Note: the PDK is modified. The flow below ran on ASAP7 with modified .lib files, in which the cells' delays, pin capacitances and power were randomly rescaled. The results are therefore not those of the original ASAP7. The other PDK files (.lef, .gds, wire RC) are unchanged.

File: src/rtl/arith_pkg.sv
// Shared arithmetic-block definitions: divider FSM encoding and counter sizing.
package arith_pkg;

   localparam int DEFAULT_WIDTH = 8;

   typedef enum logic [1:0] {
      IDLE = 2'd0,
      CALC = 2'd1,
      SIGN = 2'd2
   } div_state_t;

   // Iteration counter must hold 0..WIDTH.
   function automatic int cnt_width(input int width);
      return $clog2(width + 1);
   endfunction

endpackage

File: src/rtl/seq_signed_divider_if.sv
// Operand/result bus of the sequential signed divider.
// Optional div_zero signal exists only with SEQ_DIV_DBZ_FLAG_EN defined.
interface seq_signed_divider_if #(
   parameter int WIDTH = 8
) ();

   // Handshake: start is taken at a rising edge only while ready==1; ready drops
   // on the next cycle and rises again when quotient/remainder hold the new result.
   logic [WIDTH-1:0] dividend;
   logic [WIDTH-1:0] divisor;
   logic             start;
   logic [WIDTH-1:0] quotient;
   logic [WIDTH-1:0] remainder;
   logic             ready;
`ifdef SEQ_DIV_DBZ_FLAG_EN
   logic             div_zero;
`endif

   modport master (
      output dividend, divisor, start,
      input  quotient, remainder, ready
`ifdef SEQ_DIV_DBZ_FLAG_EN
      , input div_zero
`endif
   );

   modport slave (
      input  dividend, divisor, start,
      output quotient, remainder, ready
`ifdef SEQ_DIV_DBZ_FLAG_EN
      , output div_zero
`endif
   );

endinterface

File: src/rtl/div_restore_step.sv
// One radix-2 restoring iteration: shift in a dividend bit, trial subtract, restore.
module div_restore_step #(
   parameter int WIDTH = 8
) (
   input  logic [WIDTH-1:0] i_rem,
   input  logic             i_bit,
   input  logic [WIDTH:0]   i_dvs,
   output logic [WIDTH-1:0] o_rem,
   output logic             o_qbit
);

   logic [WIDTH:0]   w_shift;
   logic [WIDTH-1:0] w_diff;

   assign w_shift = {i_rem, i_bit};
   assign o_qbit  = (w_shift >= i_dvs);
   // The partial remainder stays below |divisor| <= 2^(WIDTH-1), so WIDTH bits suffice.
   assign w_diff  = w_shift[WIDTH-1:0] - i_dvs[WIDTH-1:0];
   assign o_rem   = o_qbit ? w_diff : w_shift[WIDTH-1:0];

endmodule

File: src/rtl/seq_signed_divider.sv
// Sequential signed divider, one quotient bit per clock, truncating toward zero.
// Optional SEQ_DIV_DBZ_FLAG_EN adds the registered div_zero indication.
module seq_signed_divider
   import arith_pkg::*;
#(
   parameter int WIDTH = DEFAULT_WIDTH
) (
   input  logic               clk,
   input  logic               rst,
   seq_signed_divider_if.slave div_if,
   output div_state_t         o_dbg_state
);

   localparam int CNT_W = cnt_width(WIDTH);

   div_state_t        r_state;
   logic [CNT_W-1:0]  r_cnt;
   logic [WIDTH-1:0]  r_rem;
   logic [WIDTH-1:0]  r_quo;
   logic [WIDTH:0]    r_dvs;
   logic [WIDTH-1:0]  r_dvd;
   logic              r_neg_q;
   logic              r_neg_r;
   logic              r_dbz;
   logic [WIDTH-1:0]  r_quotient;
   logic [WIDTH-1:0]  r_remainder;
   logic              r_ready;
   logic              r_div_zero;

   logic [WIDTH:0]    w_dvs_ext;
   logic [WIDTH:0]    w_dvs_mag;
   logic [WIDTH-1:0]  w_dvd_mag;
   logic [WIDTH-1:0]  w_rem_next;
   logic              w_qbit;

   // |-2^(WIDTH-1)| still fits WIDTH bits when read as unsigned.
   assign w_dvd_mag = div_if.dividend[WIDTH-1] ? -div_if.dividend : div_if.dividend;
   assign w_dvs_ext = {div_if.divisor[WIDTH-1], div_if.divisor};
   assign w_dvs_mag = w_dvs_ext[WIDTH] ? -w_dvs_ext : w_dvs_ext;

   div_restore_step #(.WIDTH(WIDTH)) u_step (
      .i_rem  (r_rem),
      .i_bit  (r_quo[WIDTH-1]),
      .i_dvs  (r_dvs),
      .o_rem  (w_rem_next),
      .o_qbit (w_qbit)
   );

   always_ff @(posedge clk) begin
      if (rst) begin
         r_state     <= IDLE;
         r_cnt       <= '0;
         r_rem       <= '0;
         r_quo       <= '0;
         r_dvs       <= '0;
         r_dvd       <= '0;
         r_neg_q     <= 1'b0;
         r_neg_r     <= 1'b0;
         r_dbz       <= 1'b0;
         r_quotient  <= '0;
         r_remainder <= '0;
         r_ready     <= 1'b1;
         r_div_zero  <= 1'b0;
      end else begin
         case (r_state)
            IDLE: begin
               if (div_if.start) begin
                  r_state <= CALC;
                  r_ready <= 1'b0;
                  r_cnt   <= '0;
                  r_rem   <= '0;
                  r_quo   <= w_dvd_mag;
                  r_dvs   <= w_dvs_mag;
                  r_dvd   <= div_if.dividend;
                  r_neg_q <= div_if.dividend[WIDTH-1] ^ div_if.divisor[WIDTH-1];
                  r_neg_r <= div_if.dividend[WIDTH-1];
                  r_dbz   <= (div_if.divisor == '0);
               end
            end
            CALC: begin
               // Quotient bits replace dividend bits as they shift out of r_quo.
               r_rem <= w_rem_next;
               r_quo <= {r_quo[WIDTH-2:0], w_qbit};
               r_cnt <= r_cnt + CNT_W'(1);
               if (r_cnt == CNT_W'(WIDTH - 1)) begin
                  r_state <= SIGN;
               end
            end
            SIGN: begin
               r_quotient  <= r_dbz ? '1    : (r_neg_q ? -r_quo : r_quo);
               r_remainder <= r_dbz ? r_dvd : (r_neg_r ? -r_rem : r_rem);
               r_div_zero  <= r_dbz;
               r_ready     <= 1'b1;
               r_state     <= IDLE;
            end
            default: begin
               r_state <= IDLE;
               r_ready <= 1'b1;
            end
         endcase
      end
   end

   assign div_if.quotient  = r_quotient;
   assign div_if.remainder = r_remainder;
   assign div_if.ready     = r_ready;
   assign o_dbg_state      = r_state;
`ifdef SEQ_DIV_DBZ_FLAG_EN
   assign div_if.div_zero  = r_div_zero;
`else
   logic w_unused_dbz;
   assign w_unused_dbz = r_div_zero;
`endif

endmodule
File: src/flat_wrapper.sv
// flat-port wrapper written by rule: the top's interface ports become plain ports
module seq_signed_divider_flat import arith_pkg::*;
#(
   parameter int WIDTH = DEFAULT_WIDTH
)
  (clk, rst, o_dbg_state, div_if_dividend, div_if_divisor, div_if_start, div_if_quotient, div_if_remainder, div_if_ready);
  seq_signed_divider_if #(.WIDTH(WIDTH)) div_if_i ();
  input  logic clk;
  input  logic rst;
  output div_state_t o_dbg_state;
  input wire logic [$bits(div_if_i.dividend)-1:0] div_if_dividend;
  input wire logic [$bits(div_if_i.divisor)-1:0] div_if_divisor;
  input wire logic [$bits(div_if_i.start)-1:0] div_if_start;
  output wire logic [$bits(div_if_i.quotient)-1:0] div_if_quotient;
  output wire logic [$bits(div_if_i.remainder)-1:0] div_if_remainder;
  output wire logic [$bits(div_if_i.ready)-1:0] div_if_ready;
  assign div_if_i.dividend = div_if_dividend;
  assign div_if_i.divisor = div_if_divisor;
  assign div_if_i.start = div_if_start;
  assign div_if_quotient = div_if_i.quotient;
  assign div_if_remainder = div_if_i.remainder;
  assign div_if_ready = div_if_i.ready;
  seq_signed_divider #(.WIDTH(WIDTH)) u_core (.clk(clk), .rst(rst), .div_if(div_if_i), .o_dbg_state(o_dbg_state));
endmodule
File: config.mk
export PLATFORM = asap7
export DESIGN_NAME = seq_signed_divider_flat
export DESIGN_NICKNAME = d
export VERILOG_FILES = /design/src/rtl/arith_pkg.sv /design/src/rtl/seq_signed_divider_if.sv /design/src/rtl/div_restore_step.sv /design/src/rtl/seq_signed_divider.sv /design/src/flat_wrapper.sv
export SDC_FILE = /design/constraint.sdc
export NUM_CORES = 1
export LEC_CHECK = 0
export BUFFER_PORTS_ARGS = -buffer_cell BUFx3_ASAP7_75t_R
export CAP_MARGIN = 25
export CORE_UTILIZATION = 50
export CORNER = TC
export CTS_CLUSTER_SIZE = 28
export DETAILED_ROUTE_END_ITERATION = 10
export PLACE_DENSITY = 0.71
export SLEW_MARGIN = 20
export SYNTH_ARGS = -nofsm -noshare
export SYNTH_HDL_FRONTEND = slang
export SYNTH_SLANG_ARGS = --single-unit
export TC_NLDM_LIB_FILES = /design/modified/asap7sc7p5t_AO_RVT_TT_nldm_211120.lib /design/modified/asap7sc7p5t_INVBUF_RVT_TT_nldm_220122.lib /design/modified/asap7sc7p5t_OA_RVT_TT_nldm_211120.lib /design/modified/asap7sc7p5t_SIMPLE_RVT_TT_nldm_211120.lib /design/modified/asap7sc7p5t_SEQ_RVT_TT_nldm_220123.lib
export TNS_END_PERCENT = 5
File: constraint.sdc
# times in ps, capacitances in fF
create_clock -name clk -period 535 [get_ports clk]
set_input_delay 53.5 -clock clk [delete_from_list [all_inputs] [get_ports clk]]
set_output_delay 53.5 -clock clk [all_outputs]
set_load 2 [all_outputs]
File: asap7_excerpts/config.mk
# Excerpt of asap7/config.mk
# A value set with ?= is a default, which the design's own settings replace.
export DONT_USE_CELLS          = *x1p*_ASAP7* *xp*_ASAP7*
export DONT_USE_CELLS          += SDF* ICG*
export PLACE_DENSITY ?= 0.60
export MIN_ROUTING_LAYER       ?= M2
export MIN_CLK_ROUTING_LAYER   ?= M4
export MAX_ROUTING_LAYER       ?= M7
File: asap7_excerpts/tech.lef
# Excerpt of asap7/lef/asap7_tech_1x_201209.lef
LAYER M1
  TYPE ROUTING ;
  DIRECTION VERTICAL ;
  PITCH 0.036 ;
  WIDTH 0.018 ;
END M1
LAYER M2
  TYPE ROUTING ;
  DIRECTION HORIZONTAL ;
  WIDTH 0.018 ;
  PITCH 0.045 0.036 ;
END M2
LAYER M3
  TYPE ROUTING ;
  DIRECTION VERTICAL ;
  PITCH 0.036 ;
  WIDTH 0.018 ;
END M3
LAYER M4
  TYPE ROUTING ;
  DIRECTION HORIZONTAL ;
  PITCH 0.048 ;
  WIDTH 0.024 ;
END M4
LAYER M5
  TYPE ROUTING ;
  DIRECTION VERTICAL ;
  PITCH 0.048 ;
  WIDTH 0.024 ;
END M5
LAYER M6
  TYPE ROUTING ;
  DIRECTION HORIZONTAL ;
  PITCH 0.064 ;
  WIDTH 0.032 ;
END M6
LAYER M7
  TYPE ROUTING ;
  DIRECTION VERTICAL ;
  PITCH 0.064 ;
  WIDTH 0.032 ;
  TYPE ROUTING ;
  DIRECTION VERTICAL ;
END M7
# Excerpt of asap7/lef/asap7sc7p5t_28_R_1x_220121a.lef
SITE asap7sc7p5t
  CLASS CORE ;
  SIZE 0.054 BY 0.270 ;
END asap7sc7p5t
File: asap7_excerpts/setRC.tcl
# Excerpt of asap7/setRC.tcl
# kohm/um and fF/um, for estimates until the routed wires are extracted.
set_layer_rc -layer M2 -resistance 4.62311E-02 -capacitance 1.84542E-01
set_layer_rc -layer M3 -resistance 3.63251E-02 -capacitance 1.53955E-01
set_layer_rc -layer M4 -resistance 2.03083E-02 -capacitance 1.89434E-01
set_layer_rc -layer M5 -resistance 1.93005E-02 -capacitance 1.71593E-01
set_layer_rc -layer M6 -resistance 1.18619E-02 -capacitance 1.76146E-01
set_layer_rc -layer M7 -resistance 1.25311E-02 -capacitance 1.47030E-01
set_wire_rc -signal -resistance 3.23151E-02 -capacitance 1.73323E-01
set_wire_rc -clock -resistance 5.13971E-02 -capacitance 1.44549E-01
File: asap7_excerpts/modified/cells.lib
/* modified .lib (not the original values) */
/* Excerpt of the modified library that the flow read. Cells: for some kinds of gate, the type with
   the most total area after synthesis of run 1. It also covers part of the worst setup path after
   layout of run 1. Delay tables are given for some arcs of that path, cut to the rows and columns
   near its slews and loads. Where several tables fit an arc's edges, the slowest sets its delay;
   tables that set no delay on this path are left out. The other tables are samples, cut to their
   first index points. Units and nominal conditions, the same in each file, are given once. Other
   cells, attributes and tables are omitted. */
/* /design/modified/asap7sc7p5t_AO_RVT_TT_nldm_211120.lib (modified) */
library (asap7sc7p5t_AO_RVT_TT_nldm_211120) {
  delay_model : table_lookup;
  capacitive_load_unit (1,ff);
  leakage_power_unit : "1pW";
  time_unit : "1ps";
  voltage_unit : "1V";
  nom_voltage : 0.7;
  lu_table_template (delay_template_7x7_x1) {
    variable_1 : input_net_transition;
    variable_2 : total_output_net_capacitance;
  }
  cell (AO21x1_ASAP7_75t_R) {
    area : 0.08748;
    pin (Y) {
      direction : output;
      function : "(A1 * A2) + (B)";
      max_capacitance : 46.08;
      timing () {
        related_pin : "A1";
        timing_sense : positive_unate;
        timing_type : combinational;
        cell_fall (delay_template_7x7_x1) {
          index_1 ("5, 10, 20, 40");
          index_2 ("5.76, 11.52, 23.04");
          values ( \
            "40.6841, 60.9827, 101.335", \
            "42.2842, 62.5868, 102.941", \
            "45.8126, 66.1012, 106.458", \
            "51.9713, 72.2788, 112.638" \
          );
        }
      }
    }
    pin (A1) {
      direction : input;
      capacitance : 0.45594;
    }
    pin (A2) {
      direction : input;
      capacitance : 0.467416;
    }
    pin (B) {
      direction : input;
      capacitance : 0.468004;
    }
  }
  cell (AOI211x1_ASAP7_75t_R) {
    area : 0.17496;
    leakage_power () {
      value : 82.6794;
    }
    pin (Y) {
      direction : output;
      function : "(!A1 * !B * !C) + (!A2 * !B * !C)";
      max_capacitance : 46.08;
    }
    pin (A1) {
      direction : input;
      capacitance : 0.673509;
    }
    pin (A2) {
      direction : input;
      capacitance : 0.742148;
    }
    pin (B) {
      direction : input;
      capacitance : 0.722151;
    }
    pin (C) {
      direction : input;
      capacitance : 0.790636;
    }
  }
}
/* /design/modified/asap7sc7p5t_INVBUF_RVT_TT_nldm_220122.lib (modified) */
library (asap7sc7p5t_INVBUF_RVT_TT_nldm_211120) {
  lu_table_template (delay_template_7x7_x1) {
    variable_1 : input_net_transition;
    variable_2 : total_output_net_capacitance;
  }
  cell (BUFx2_ASAP7_75t_R) {
    area : 0.0729;
    leakage_power () {
      value : 135.062;
    }
    pin (Y) {
      direction : output;
      function : "A";
      max_capacitance : 92.16;
      timing () {
        related_pin : "A";
        timing_sense : positive_unate;
        timing_type : combinational;
        cell_rise (delay_template_7x7_x1) {
          index_1 ("5, 10, 20");
          index_2 ("1.44, 2.88, 5.76");
          values ( \
            "20.5669, 24.5936, 31.8498", \
            "22.7258, 26.668, 34.0571", \
            "26.6492, 30.618, 37.8421" \
          );
        }
      }
    }
    pin (A) {
      direction : input;
      capacitance : 0.454137;
    }
  }
  cell (INVx1_ASAP7_75t_R) {
    area : 0.04374;
    leakage_power () {
      value : 51.6704;
    }
    pin (Y) {
      direction : output;
      function : "!A";
      max_capacitance : 46.08;
      timing () {
        related_pin : "A";
        timing_sense : negative_unate;
        timing_type : combinational;
        cell_fall (delay_template_7x7_x1) {
          index_1 ("40, 80, 160");
          index_2 ("1.44, 2.88");
          values ( \
            "26.3774, 36.3831", \
            "35.1025, 49.131", \
            "46.2336, 65.6609" \
          );
        }
      }
    }
    pin (A) {
      direction : input;
      capacitance : 0.551736;
    }
  }
}
/* /design/modified/asap7sc7p5t_OA_RVT_TT_nldm_211120.lib (modified) */
library (asap7sc7p5t_OA_RVT_TT_nldm_211120) {
  lu_table_template (delay_template_7x7_x1) {
    variable_1 : input_net_transition;
    variable_2 : total_output_net_capacitance;
  }
  power_lut_template (power_template_7x7_x1) {
    variable_1 : input_transition_time;
    variable_2 : total_output_net_capacitance;
  }
  cell (OA211x2_ASAP7_75t_R) {
    area : 0.11664;
    leakage_power () {
      value : 93.4831;
    }
    pin (Y) {
      direction : output;
      function : "(A1 * B * C) + (A2 * B * C)";
      max_capacitance : 92.16;
      timing () {
        related_pin : "C";
        timing_sense : positive_unate;
        timing_type : combinational;
        when : "(A1 * A2 * B)";
        cell_fall (delay_template_7x7_x1) {
          index_1 ("40, 80, 160");
          index_2 ("1.44, 2.88");
          values ( \
            "57.2401, 61.9184", \
            "73.705, 78.4594", \
            "99.4738, 104.76" \
          );
        }
      }
      internal_power () {
        related_pin : "C";
        when : "(!A1 * A2 * B)";
        rise_power (power_template_7x7_x1) {
          index_1 ("5, 10");
          index_2 ("1.44, 2.88, 5.76");
          values ( \
            "0.167855, 0.173368, 0.180413", \
            "0.166097, 0.171735, 0.179263" \
          );
        }
      }
    }
    pin (A1) {
      direction : input;
      capacitance : 0.53202;
    }
    pin (A2) {
      direction : input;
      capacitance : 0.56343;
    }
    pin (B) {
      direction : input;
      capacitance : 0.429255;
    }
    pin (C) {
      direction : input;
      capacitance : 0.440855;
    }
  }
}
/* /design/modified/asap7sc7p5t_SIMPLE_RVT_TT_nldm_211120.lib (modified) */
library (asap7sc7p5t_SIMPLE_RVT_TT_nldm_211120) {
  lu_table_template (delay_template_7x7_x1) {
    variable_1 : input_net_transition;
    variable_2 : total_output_net_capacitance;
  }
  power_lut_template (power_template_7x7_x1) {
    variable_1 : input_transition_time;
    variable_2 : total_output_net_capacitance;
  }
  cell (AND2x2_ASAP7_75t_R) {
    area : 0.08748;
    leakage_power () {
      value : 143.795;
    }
    pin (Y) {
      direction : output;
      function : "(A * B)";
      max_capacitance : 92.16;
      timing () {
        related_pin : "A";
        timing_sense : positive_unate;
        timing_type : combinational;
        cell_rise (delay_template_7x7_x1) {
          index_1 ("5, 10");
          index_2 ("1.44, 2.88, 5.76");
          values ( \
            "21.3875, 25.3314, 32.1834", \
            "22.7207, 26.6527, 33.5311" \
          );
        }
      }
    }
    pin (A) {
      direction : input;
      capacitance : 0.468826;
    }
    pin (B) {
      direction : input;
      capacitance : 0.510532;
    }
  }
  cell (MAJx2_ASAP7_75t_R) {
    area : 0.13122;
    leakage_power () {
      value : 194.675;
    }
    pin (Y) {
      direction : output;
      function : "(A * B) + (A * C) + (B * C)";
      max_capacitance : 92.16;
      timing () {
        related_pin : "A";
        timing_sense : positive_unate;
        timing_type : combinational;
        cell_rise (delay_template_7x7_x1) {
          index_1 ("5, 10");
          index_2 ("1.44, 2.88, 5.76");
          values ( \
            "28.1304, 33.122, 41.5975", \
            "30.0453, 35.027, 43.502" \
          );
        }
      }
    }
    pin (A) {
      direction : input;
      capacitance : 0.448213;
    }
    pin (B) {
      direction : input;
      capacitance : 0.845782;
    }
    pin (C) {
      direction : input;
      capacitance : 0.719257;
    }
  }
  cell (NAND2x1_ASAP7_75t_R) {
    area : 0.08748;
    leakage_power () {
      value : 104.008;
    }
    pin (Y) {
      direction : output;
      function : "(!A) + (!B)";
      max_capacitance : 46.08;
      timing () {
        related_pin : "A";
        timing_sense : negative_unate;
        timing_type : combinational;
        cell_rise (delay_template_7x7_x1) {
          index_1 ("20, 40, 80");
          index_2 ("0.72, 1.44, 2.88");
          values ( \
            "13.3881, 15.9413, 20.8999", \
            "18.1318, 21.5223, 27.3234", \
            "24.8125, 29.6204, 37.3593" \
          );
        }
      }
    }
    pin (A) {
      direction : input;
      capacitance : 0.910968;
    }
    pin (B) {
      direction : input;
      capacitance : 0.911105;
    }
  }
  cell (NOR2x1_ASAP7_75t_R) {
    area : 0.08748;
    leakage_power () {
      value : 44.3139;
    }
    pin (Y) {
      direction : output;
      function : "(!A * !B)";
      max_capacitance : 46.08;
      timing () {
        related_pin : "A";
        timing_sense : negative_unate;
        timing_type : combinational;
        cell_rise (delay_template_7x7_x1) {
          index_1 ("5, 10");
          index_2 ("0.72, 1.44");
          values ( \
            "13.1995, 17.1897", \
            "15.338, 19.3596" \
          );
        }
      }
    }
    pin (A) {
      direction : input;
      capacitance : 1.06144;
    }
    pin (B) {
      direction : input;
      capacitance : 1.07821;
    }
  }
  cell (OR3x1_ASAP7_75t_R) {
    area : 0.08748;
    leakage_power () {
      value : 59.2719;
    }
    pin (Y) {
      direction : output;
      function : "(A) + (B) + (C)";
      max_capacitance : 46.08;
      timing () {
        related_pin : "A";
        timing_sense : positive_unate;
        timing_type : combinational;
        cell_rise (delay_template_7x7_x1) {
          index_1 ("5, 10");
          index_2 ("0.72, 1.44");
          values ( \
            "13.5708, 16.6923", \
            "15.28, 18.3956" \
          );
        }
      }
    }
    pin (A) {
      direction : input;
      capacitance : 0.508698;
    }
    pin (B) {
      direction : input;
      capacitance : 0.475633;
    }
    pin (C) {
      direction : input;
      capacitance : 0.475879;
    }
  }
  cell (XNOR2x2_ASAP7_75t_R) {
    area : 0.16038;
    leakage_power () {
      value : 141.922;
    }
    pin (Y) {
      direction : output;
      function : "(A * B) + (!A * !B)";
      max_capacitance : 92.16;
      timing () {
        related_pin : "A";
        timing_sense : positive_unate;
        timing_type : combinational;
        when : "B";
        cell_rise (delay_template_7x7_x1) {
          index_1 ("5, 10, 20");
          index_2 ("1.44, 2.88, 5.76");
          values ( \
            "28.6004, 33.4272, 41.7162", \
            "30.1084, 34.9345, 43.2252", \
            "33.0446, 37.8547, 46.1146" \
          );
        }
      }
      internal_power () {
        related_pin : "B";
        when : "!A";
        rise_power (power_template_7x7_x1) {
          index_1 ("5, 10, 20");
          index_2 ("1.44, 2.88");
          values ( \
            "0.416237, 0.4229", \
            "0.412872, 0.419258", \
            "0.407917, 0.414303" \
          );
        }
      }
    }
    pin (A) {
      direction : input;
      capacitance : 0.992108;
    }
    pin (B) {
      direction : input;
      capacitance : 0.959155;
    }
  }
}
/* /design/modified/asap7sc7p5t_SEQ_RVT_TT_nldm_220123.lib (modified) */
library (asap7sc7p5t_SEQ_RVT_TT_nldm_220123) {
  lu_table_template (delay_template_7x7) {
    variable_1 : input_net_transition;
    variable_2 : total_output_net_capacitance;
  }
  power_lut_template (passive_power_template_7x1) {
    variable_1 : input_transition_time;
  }
  cell (DFFHQNx1_ASAP7_75t_R) {
    area : 0.2916;
    leakage_power () {
      value : 163.113;
    }
    pin (QN) {
      direction : output;
      function : "IQN";
      max_capacitance : 46.08;
      timing () {
        related_pin : "CLK";
        timing_sense : non_unate;
        timing_type : rising_edge;
        cell_rise (delay_template_7x7) {
          index_1 ("20, 40");
          index_2 ("5.76, 11.52");
          values ( \
            "92.8123, 120.937", \
            "99.2435, 127.385" \
          );
        }
      }
    }
    pin (CLK) {
      direction : input;
      capacitance : 0.517462;
      internal_power () {
        when : "(!D * !QN)";
        fall_power (passive_power_template_7x1) {
          index_1 ("5, 10");
          values ( \
            "0.59679, 0.593221" \
          );
        }
      }
    }
    pin (D) {
      direction : input;
      capacitance : 0.609116;
    }
    ff (IQN,IQNN) {
      clocked_on : "CLK";
      next_state : "!D";
    }
  }
}
Results with the modified .lib:
# The excerpt's cells in the synthesized netlist of run 1
# cell n area_um2
set synth_cell_usage {}
lappend synth_cell_usage {DFFHQNx1 57 16.621}
lappend synth_cell_usage {OA211x2 37 4.316}
lappend synth_cell_usage {XNOR2x2 24 3.849}
lappend synth_cell_usage {NAND2x1 27 2.362}
lappend synth_cell_usage {BUFx2 30 2.187}
lappend synth_cell_usage {INVx1 40 1.750}
lappend synth_cell_usage {OR3x1 20 1.750}
lappend synth_cell_usage {AND2x2 18 1.575}
lappend synth_cell_usage {AOI211x1 9 1.575}
lappend synth_cell_usage {NOR2x1 18 1.575}
lappend synth_cell_usage {AO21x1 17 1.487}
lappend synth_cell_usage {MAJx2 3 0.394}
lappend synth_cell_usage {{other types (26)} 109 12.655}
lappend synth_cell_usage {{all cells} 409 52.094}

# Slew, load and delay along the final worst setup path of run 1
# Loads are pin plus wire capacitance. Wire resistance can move a delay away from a plain table lookup.
dict set report layout_launch {
  path_kind {reg-to-reg}
  launch_clk_at_ps 72.2
}
# cell pins edges wire_delay_in_ps input_transition_ps load_fF arc_delay_ps
set layout_arcs {}
lappend layout_arcs {DFFHQNx1 {CLK -> QN} {rise -> rise} 0.0 36.9 8.42 110.8}
lappend layout_arcs {INVx1 {A -> Y} {rise -> fall} 0.7 102.7 1.49 38.8}
lappend layout_arcs {NAND2x1 {A -> Y} {fall -> rise} 0.1 45.7 0.79 19.4}
lappend layout_arcs {AOI221x1 {A1 -> Y} {rise -> fall} 0.1 18.9 3.65 40.1}
lappend layout_arcs {AO21x2 {A2 -> Y} {fall -> fall} 0.4 63.6 2.59 45.2}
lappend layout_arcs {AO21x1 {A1 -> Y} {fall -> fall} 0.1 18.0 6.69 48.0}
lappend layout_arcs {OA211x2 {C -> Y} {fall -> fall} 0.8 55.6 0.48 60.5}
lappend layout_arcs {AO221x1 {C -> Y} {fall -> fall} 0.0 14.7 0.69 34.1}
dict set report layout_path_end {
  arrival_time_ps 471.5
  required_time_ps 605.4
  slack_ps 134.0
}

Results with the modified .lib:
==> impl_metrics.py, run 1 <==
metrics = {
    "global_routing": {
        "overflow": 0,
        "grt_max_degree": 35,
        "grt_first_pass_wirelength_um": 1550,
        "grt_usage": 0.0804,
        "grt_pass1_vias": 3298,
    },
    "setup_path": {
        "reg2reg_depth": 7,
        "crit_start": "u_core.r_rem[1]$_SDFFE_PP0P_",
        "r2r_end": "u_core.r_rem[4]$_SDFFE_PP0P_",
        "cp-start-kind": "register",
        "cp_data_arrival_time_ps": 471,
        "worst-path-max-fanout": 10,
        "worstReg2RegStart": "u_core.r_rem[1]$_SDFFE_PP0P_",
        "cp-end-kind": "register",
        "reg2reg_slack_ps": 134,
        "worstSetupPathType": "register to register",
        "cp.required_ps": 605,
        "crit_end": "u_core.r_rem[4]$_SDFFE_PP0P_",
    },
    "clock_network": {
        "numCtsBuffers": 9,
        "htree_levels": 3,
        "cts_num_sinks": 57,
        "cts_tree": "done",
        "cts_resized": 0,
        "insertion_delay_ps": 74,
        "cts_setup_buffers": 0,
        "cts_root_buf": "BUFx2",
        "clock_path_buffers": 2,
        "clkTransAtPathRegs_ps": 37,
        "holdBufCountCts": 0,
    },
    "timing": {
        "tightest_slew_ps": 149,
        "grt_setup_unrepaired": "false",
        "skew_ps": 7.55,
        "hold_ws_ps": 14.6,
        "timing.final.crit_share": 0.750,
        "drv_slew": 0,
        "fmax_ghz": 2.49,
        "max-slew-margin-rel": 0.533,
        "timing.final.hold_violations": 0,
        "totalNegativeSetupSlack_ps": 0,
        "timing.final.crit_period_ps": 401,
        "finalSetupViolCount": 0,
    },
    "hold_path": {
        "hold_depth": 2,
        "hp-class": "input pin to register",
    },
    "route": {
        "wl_per_cell_um": 1.88,
        "ant_nets": 0,
        "vias": 3577,
        "drc": 0,
        "viasPerCell": 7.11,
        "wl_m3_um": 452,
        "drt-m2-wl_um": 388,
        "routed_wl_um": 944,
        "dr.pass1.iters": 4,
        "wl_m4_um": 75,
        "drt_iter0_drc": 130,
    },
    "place": {
        "place_inst": 487,
        "gp_congestion": 0.540,
        "portBuffers": 37,
        "hpwl_um": 710,
    },
    "synth": {
        "yosys_warnings": 1,
        "yosysSeqAreaShare": 0.319,
        "synth.avg_cell_area_um2": 0.127,
        "syn-cell-area_um2": 52.1,
        "synthCells": 409,
        "synth_fp_nets": 429,
        "synth_cell_types": 38,
        "synth-seq-cells": 57,
    },
    "layout": {
        "areaGrowthSynthToFinish_pct": 7.92,
        "fillers": 541,
        "final_layout_size_suffix_gt1_frac": 0.422,
        "antennaDiodeCount": 0,
        "nets": 444,
        "layoutNonFillerInstCount": 503,
    },
    "die": {
        "ios": 38,
        "coreArea_um2": 101,
        "fp.dieW_um": 12.2,
        "rows": 37,
        "die_y_um": 12.2,
        "dieArea_um2": 149,
        "initial_utilization": 0.514,
    },
    "power": {
        "p_leak_nw": 38.8,
        "p_per_area_mw_per_mm2": 6250,
        "peakVddDrop_mv": 1.56,
    },
    "run": {
        "maxCapViolCount": 0,
    },
    "run_status": {
        "status": "finished clean",
    },
}
-- metrics by stage --
| stage | utilization | worst slack [ps] | instance area (um^2) | total power, W |
|---|---|---|---|---|
| 3_5_place_dp | 0.541 | 139 | 54.9 | 0.000275 |
| 5_1_grt | 0.554 | 119 | 56.2 | 0.000363 |
| 3_3_place_gp | 0.541 | 143 | 54.9 | 0.000275 |
| 6_report | 0.554 | 134 | 56.2 | 0.000351 |
| 2_1_floorplan | - | 139 | 52.1 | 0.000270 |
| 4_1_cts | 0.554 | 133 | 56.2 | 0.000351 |
-- worst min path at each step --
| stage | start | to | slack, ps |
|---|---|---|---|
| finish | div_if_dividend[6] | u_core.r_dvd[6]$_SDFFE_PP0P_ | 15 |
| global route | div_if_dividend[5] | u_core.r_dvd[5]$_SDFFE_PP0P_ | 9 |
| CTS | div_if_dividend[6] | u_core.r_dvd[6]$_SDFFE_PP0P_ | 13 |
| detailed placement | u_core.div_if.remainder[4]$_SDFFE_PP0P_ | u_core.div_if.remainder[4]$_SDFFE_PP0P_ | 67 |
| global placement | u_core.div_if.remainder[6]$_SDFFE_PP0P_ | u_core.div_if.remainder[6]$_SDFFE_PP0P_ | 67 |
| floorplan | u_core.div_if.remainder[5]$_SDFFE_PP0P_ | u_core.div_if.remainder[5]$_SDFFE_PP0P_ | 65 |
-- cell type report --
class / count / area (um^2) / area share
clock inverters: 3 / 0.233 / 0.00415
inverters: 44 / 2.03 / 0.0360
clock buffers: 13 / 1.12 / 0.0200
multi-input cells: 273 / 30.6 / 0.545
repair buffers: 39 / 3.41 / 0.0607
flip-flops and latches: 57 / 16.6 / 0.296
well taps: 74 / 2.16 / 0.0384
-- critical path: stages, from the launching register on --
cell and delay [ps]:
DFFHQNx1 111, INVx1 39, NAND2x1 19, AOI221x1 40, AO21x2 45, AO21x1 48
OA211x2 61, AO221x1 34
-- layer usage --
layer	up-vias	GRT usage	part of all wire
M6	0	0	0
M3	172	0.158	0.48
M5	0	0.0299	0.029
M7	-	0	0
M4	27	0.0163	0.079
M2	1938	0.188	0.41
M1	1440	-	-
-- layout by cell type (no fill, tap or decap), types with 2 or more instances in the layout --
cell and count:
OA222x2 2, XNOR2x2 24, XNOR2x1 2, AND4x1 5, OA21x2 18, OAI21x1 4, INVx2 2, AO32x1 3
NAND2x1 27, BUFx2 9, INVx4 2, NOR3x1 4, AND2x2 18, AO21x1 17, INVx3 3, OR2x2 11
INVx1 40, DFFHQNx1 57, MAJx2 3, OR5x1 5, BUFx3 42, OAI22x1 4, AND3x1 16, AO221x1 8
AOI211x1 9, NOR2x1 18, OA211x2 37, OR3x1 20, XOR2x2 6, AOI21x1 6
-- synth_stat cells, drive strengths merged --
cell    count  share of area
AND2       19          0.033
AND3       16          0.027
AND4        5         0.0098
AO21       18          0.031
AO221       8          0.022
AO32        3         0.0067
AOI21       6          0.013
AOI211      9          0.030
AOI221      1         0.0039
BUF        35          0.054
DFFHQN     57           0.32
FA          1         0.0039
INV        44          0.039
MAJ         3         0.0076
NAND2      27          0.045
NOR2       18          0.030
NOR3        4          0.012
OA21       18          0.035
OA211      37          0.083
OA222       2         0.0067
OA33        1         0.0028
OAI21       4         0.0090
OAI22       4          0.011
OR2        11          0.018
OR3        20          0.034
OR4         1         0.0020
OR5         5          0.011
XNOR2      26          0.081
XOR2        6          0.018
-- logic make-up after synthesis --
group,after synthesis,share of synthesized area
AO/OA/AOI/OAI,111,0.255
XOR/XNOR,32,0.0991
adder cells (fa/ha/maj),4,0.0115
buffers and inverters,79,0.0926
flip-flops,57,0.319
AND/OR/NAND/NOR,126,0.223
-- state kept, by name (all words and copies together), names as in the netlist --
name                     count
u_core.div_if.ready          1
u_core.div_if.quotient       8
u_core.r_rem                 8
u_core.o_dbg_state           2
u_core.r_dvd                 8
u_core.r_dbz                 1
u_core.r_dvs                 8
u_core.r_neg_q               1
u_core.r_cnt                 4
u_core.r_quo                 8
u_core.div_if.remainder      8
-- report_power, final --
part	internal (W)	switching, W
combinational	0.0000531	0.0000591
clock	0.0000328	0.0000480
sequential	0.000143	0.0000149
total	0.000229	0.000122
Power figures use the tool's default switching activity.
==> run 2: changes to the inputs <==
--- a/config.mk
+++ b/config.mk
@@ -11,7 +11,7 @@
 export CORNER = TC
 export CTS_CLUSTER_SIZE = 28
 export DETAILED_ROUTE_END_ITERATION = 10
-export PLACE_DENSITY = 0.71
+export PLACE_DENSITY = 0.73
 export SLEW_MARGIN = 20
 export SYNTH_ARGS = -nofsm -noshare
 export SYNTH_HDL_FRONTEND = slang
==> constraint.sdc (replaced) <==
# times in ps, capacitances in fF
create_clock -name clk -period 350 [get_ports clk]
set_input_delay 35 -clock clk [delete_from_list [all_inputs] [get_ports clk]]
set_output_delay 35 -clock clk [all_outputs]
set_load 2 [all_outputs]
Results with the modified .lib:
==> impl_metrics.py, run 2 (same netlist as run 1, synthesis figures left out) <==
metrics = {
    "run_status": {
        "status": "finished clean",
    },
    "timing": {
        "timing.final.crit_period_ps": 344,
        "timing.final.hold_violations": 0,
        "grt_setup_unrepaired": "true",
        "drv_slew": 0,
        "tightest_slew_ps": 123,
        "max-slew-margin-rel": 0.615,
        "timing.final.crit_share": 0.982,
        "finalSetupViolCount": 0,
        "skew_ps": 7.85,
        "fmax_ghz": 2.91,
    },
    "setup_path": {
        "cp_cell_sequence": "XNOR2x2 > AND2x4 > AND2x2 > AO221x1 > AO21x2 > OA211x2 > AO221x1",
        "crit_top_cell": "AO221x1",
        "max_stage_delay_ps": 87,
        "worst-path-max-fanout": 8,
        "worstSetupPathType": "register to register",
        "cp-start-kind": "register",
        "cp_data_arrival_time_ps": 425,
        "cpLargestDelayFamily": "compound AO/OA/AOI/OAI gates",
        "path_buf_inv": 0,
        "cp-end-kind": "register",
        "cp.required_ps": 431,
        "crit_path_top_delay_cell": "DFFHQNx1",
    },
    "die": {
        "fp.dieW_um": 12.2,
        "die_y_um": 12.2,
        "coreArea_um2": 101,
        "ios": 38,
        "dieArea_um2": 149,
        "rows": 37,
        "initial_utilization": 0.514,
    },
    "place": {
        "place_inst": 525,
        "gp_congestion": 0.551,
        "hpwl_um": 756,
        "portBuffers": 37,
    },
    "route": {
        "dr.pass1.iters": 4,
        "drc": 0,
        "ant_nets": 0,
        "wl_m3_um": 494,
        "vias": 3898,
        "viasPerCell": 7.02,
        "wl_m4_um": 80,
        "wl_per_cell_um": 1.79,
        "routed_wl_um": 991,
        "drt-m2-wl_um": 384,
        "drt_iter0_drc": 105,
    },
    "power": {
        "swShare": 0.337,
        "internal_power_w": 0.000394,
        "pwr-share-clk": 0.241,
        "switchingPower_w": 0.000200,
        "p_leak_nw": 46.9,
        "seq_power_share": 0.393,
        "peakVddDrop_mv": 3.20,
        "comb_power_share": 0.367,
        "p_per_area_mw_per_mm2": 9720,
    },
    "layout": {
        "seqCellArea_um2": 16.6,
        "layoutNonFillerInstCount": 555,
        "antennaDiodeCount": 0,
        "final_cell_mix": "BUFx3 (83), DFFHQNx1 (56), INVx1 (39)",
        "final_layout_size_suffix_gt1_frac": 0.495,
        "final_common_cell": "BUFx3",
        "fillers": 552,
        "nets": 496,
        "fin_util": 0.603,
        "multi_input_comb_area_um2": 30.8,
        "areaGrowthSynthToFinish_pct": 17.3,
    },
    "clock_network": {
        "cts_tree": "done",
        "clock_path_buffers": 2,
        "cts_root_buf": "BUFx2",
        "clkTransAtPathRegs_ps": 42,
        "htree_levels": 3,
        "insertion_delay_ps": 76,
        "numCtsBuffers": 9,
        "cts_num_sinks": 57,
    },
    "run": {
        "maxCapViolCount": 0,
    },
    "hold_path": {
        "hp-class": "input pin to register",
    },
    "global_routing": {
        "grt_first_pass_wirelength_um": 1640,
        "grt_usage": 0.0838,
        "overflow": 0,
        "grt_pass1_vias": 3772,
        "grt_max_degree": 35,
    },
}
-- run 2: cell types whose count changed in the layout (fill, tap and decap cells not counted), moves of 2 or more --
cell / change
BUFx10: +2
AND3x1: -2
BUFx2: +8
BUFx3: +41
-- run 2: metrics by stage --
| step | setup TNS (ps) | hold slack (ps) | cell area, um^2 | setup WS [ps] | power [W] |
|---|---|---|---|---|---|
| floorplan | -54.8 | 52.0 | 52.1 | -28.8 | 0.000412 |
| global placement | 0 | 67.1 | 58.2 | 0.767 | 0.000448 |
| detailed placement | -4.72 | 67.3 | 58.2 | -4.72 | 0.000451 |
| CTS | 0 | 2.10 | 60.7 | 1.86 | 0.000589 |
| global route | -2.69 | 0.372 | 61.1 | -2.33 | 0.000610 |
| finish | 0 | 5.11 | 61.1 | 6.19 | 0.000594 |
-- run 2: power groups by stage --
stage	sequential, W	combinational (W)	clock [W]
after floorplan	0.000240	0.000172	0
after global placement	0.000243	0.000205	0
after detailed placement	0.000243	0.000207	0
after CTS	0.000233	0.000213	0.000144
after global routing	0.000234	0.000227	0.000149
final	0.000233	0.000218	0.000143
-- run 2: cell type report --
class,count,share of cell area
clock buffer,12,0.0208
clock inverter,4,0.00597
inverter,44,0.0334
multi-input combinational,273,0.504
sequential,57,0.272
tap,74,0.0353
timing repair buffer,91,0.128
-- run 2: worst paths after layout --
check,start,to,slack (ps),cells past startpoint
max,u_core.r_rem[4]$_SDFFE_PP0P_,u_core.r_rem[4]$_SDFFE_PP0P_,6,7
min,div_if_divisor[6],u_core.r_dvs[7]$_SDFFE_PP0P_,5,4
max reg2reg,u_core.r_rem[4]$_SDFFE_PP0P_,u_core.r_rem[4]$_SDFFE_PP0P_,6,7
min reg2reg,u_core.r_cnt[3]$_SDFFE_PP0P_,u_core.o_dbg_state[1]$_SDFFE_PP0P_,65,1
-- run 2: routing by layer --
layer,up-vias,share of wire,global-route usage
M1,1545,-,-
M2,2129,0.39,0.177
M3,195,0.50,0.178
M4,29,0.081,0.0225
M5,0,0.032,0.0287
M6,0,0,0
M7,-,0,0
-- run 2: worst min-delay path: stages --
cell and delay [ps]:
BUFx3 17, OR5x1 19, OA21x2 21, NOR2x1 12
-- run 2: timing repair --
| action | 4_1_cts | 5_1_grt |
|---|---|---|
| resized for setup | 2 | 3 |
| setup endpoints to repair | 5 | 4 |
| hold buffers | 7 | 1 |
| setup buffers | 4 | 2 |
| hold endpoints to repair | 7 | 1 |
==> run 3: changes to the inputs <==
--- a/config.mk
+++ b/config.mk
@@ -7,6 +7,7 @@
 export LEC_CHECK = 0
 export BUFFER_PORTS_ARGS = -buffer_cell BUFx3_ASAP7_75t_R
 export CAP_MARGIN = 25
+export CORE_ASPECT_RATIO = 0.9
 export CORE_UTILIZATION = 50
 export CORNER = TC
 export CTS_CLUSTER_SIZE = 28
Results with the modified .lib:
==> impl_metrics.py, run 3 (same netlist as run 1, synthesis figures left out) <==
metrics = {
    "route": {
        "wl_m4_um": 89,
        "vias": 3820,
        "ant_nets": 0,
        "wl_per_cell_um": 1.84,
        "dr.pass1.iters": 3,
        "drt_iter0_drc": 103,
        "wl_m3_um": 496,
        "routed_wl_um": 1010,
        "drc": 0,
        "drt-m2-wl_um": 397,
        "viasPerCell": 6.97,
    },
    "power": {
        "comb_power_share": 0.366,
        "seq_power_share": 0.393,
        "swShare": 0.337,
        "internal_power_w": 0.000396,
        "pwr-share-clk": 0.242,
        "switchingPower_w": 0.000201,
        "total_power_w": 0.000597,
        "peakVddDrop_mv": 4.06,
        "p_leak_nw": 46.3,
        "p_per_area_mw_per_mm2": 9830,
    },
    "layout": {
        "fillers": 518,
        "final_layout_size_suffix_gt1_frac": 0.487,
        "areaGrowthSynthToFinish_pct": 16.6,
        "nets": 493,
        "final_common_cell": "BUFx3",
        "final_cell_mix": "BUFx3 (82), DFFHQNx1 (57), INVx1 (39)",
        "antennaDiodeCount": 0,
    },
    "die": {
        "fp.dieW_um": 12.8,
        "ios": 38,
        "initial_utilization": 0.516,
        "rows": 35,
        "dieArea_um2": 149,
        "coreArea_um2": 101,
        "die_y_um": 11.7,
    },
    "timing": {
        "drv_slew": 0,
        "totalNegativeSetupSlack_ps": -0.00897,
        "timing.final.hold_violations": 0,
        "skew_ps": 5.62,
        "max-slew-margin-rel": 0.612,
        "finalSetupViolCount": 1,
        "tightest_slew_ps": 124,
        "setup_ws_ps": -0.00897,
        "hold_ws_ps": 9.58,
        "timing.final.crit_share": 1.00,
        "fmax_ghz": 2.86,
        "timing.final.crit_period_ps": 350,
        "grt_setup_unrepaired": "true",
    },
    "global_routing": {
        "grt_pass1_vias": 3585,
        "grt_usage": 0.0844,
        "overflow": 0,
        "grt_max_degree": 35,
        "grt_first_pass_wirelength_um": 1650,
    },
    "clock_network": {
        "cts_num_sinks": 57,
        "htree_levels": 3,
        "insertion_delay_ps": 74,
        "clkTransAtPathRegs_ps": 25,
        "cts_root_buf": "BUFx4",
        "clock_path_buffers": 2,
        "numCtsBuffers": 9,
        "cts_tree": "done",
    },
    "run_status": {
        "violations": "setup timing",
        "status": "complete, but fails checks",
    },
    "place": {
        "portBuffers": 37,
        "gp_congestion": 0.559,
        "hpwl_um": 772,
    },
    "setup_path": {
        "cp.required_ps": 421,
        "worstSetupPathType": "register to register",
        "cp-end-kind": "register",
        "cp-start-kind": "register",
        "cp_data_arrival_time_ps": 421,
        "reg2reg_slack_ps": -0.009,
        "worst-path-max-fanout": 2,
    },
    "run": {
        "maxCapViolCount": 0,
    },
    "hold_path": {
        "hp-class": "input pin to register",
    },
}
run 3: final timing paths:
| check | startpoint | endpoint | depth (start not counted) |
|---|---|---|---|
| worst max-delay path | u_core.r_dvs[0]$_SDFFE_PP0P_ | u_core.r_rem[4]$_SDFFE_PP0P_ | 9 |
| worst min-delay path | div_if_dividend[7] | u_core.r_dvd[7]$_SDFFE_PP0P_ | 2 |
| worst max register to register | u_core.r_dvs[0]$_SDFFE_PP0P_ | u_core.r_rem[4]$_SDFFE_PP0P_ | 9 |
| worst min register to register | u_core.div_if.remainder[3]$_SDFFE_PP0P_ | u_core.div_if.remainder[3]$_SDFFE_PP0P_ | 1 |
run 3: area by class of cell:
class | count | area, um^2 | share of cell area
Timing Repair Buffer | 88 | 7.60 | 0.125
Multi-Input combinational cell | 273 | 30.8 | 0.507
Sequential cell | 57 | 16.6 | 0.274
Clock buffer | 11 | 1.21 | 0.0199
Clock inverter | 5 | 0.437 | 0.00720
Inverter | 44 | 2.04 | 0.0336
Tap cell | 70 | 2.04 | 0.0336
run 3: layer usage:
layer  up-vias  share of wire  GRT usage
M1        1539              -          -
M2        2050           0.39      0.191
M3         208           0.49      0.173
M4          23          0.088     0.0211
M5           0          0.022     0.0244
M6           0              0          0
M7           -              0          0
run 3: critical path: stages, from the launching register on:
cell and delay [ps]:
DFFHQNx1 71, INVx2 16, AND2x2 27, FAx1 35
INVx1 21, MAJx2 42, MAJx2 41, AND2x2 25
OA211x2 34, AO221x1 35
run 3: metrics by stage:
stage	setup slack, ps	std cells	area [um^2]	util
2_1_floorplan	-28.8	409	52.1	-
3_3_place_gp	0.0125	522	58.2	0.576
3_5_place_dp	-8.82	522	58.2	0.576
4_1_cts	2.70	544	60.3	0.597
5_1_grt	-7.96	548	60.7	0.601
6_report	-0.00897	548	60.7	0.601
run 3: what timing repair did:
| item | in CTS | in global routing |
|---|---|---|
| endpoints found under the setup margin | 2 | 4 |
| gates resized for setup | 1 | 2 |
| setup buffers | 2 | 1 |
| pin swaps | 0 | 3 |
| hold buffers | 4 | 3 |
| endpoints found under the hold margin | 4 | 3 |
run 3: power groups by stage:
stage | sequential [W] | clock [W] | combinational [W]
final | 0.000234 | 0.000144 | 0.000218
after global routing | 0.000235 | 0.000151 | 0.000228
after CTS | 0.000234 | 0.000145 | 0.000213
after detailed placement | 0.000243 | 0 | 0.000209
after global placement | 0.000243 | 0 | 0.000207
after floorplan | 0.000240 | 0 | 0.000172
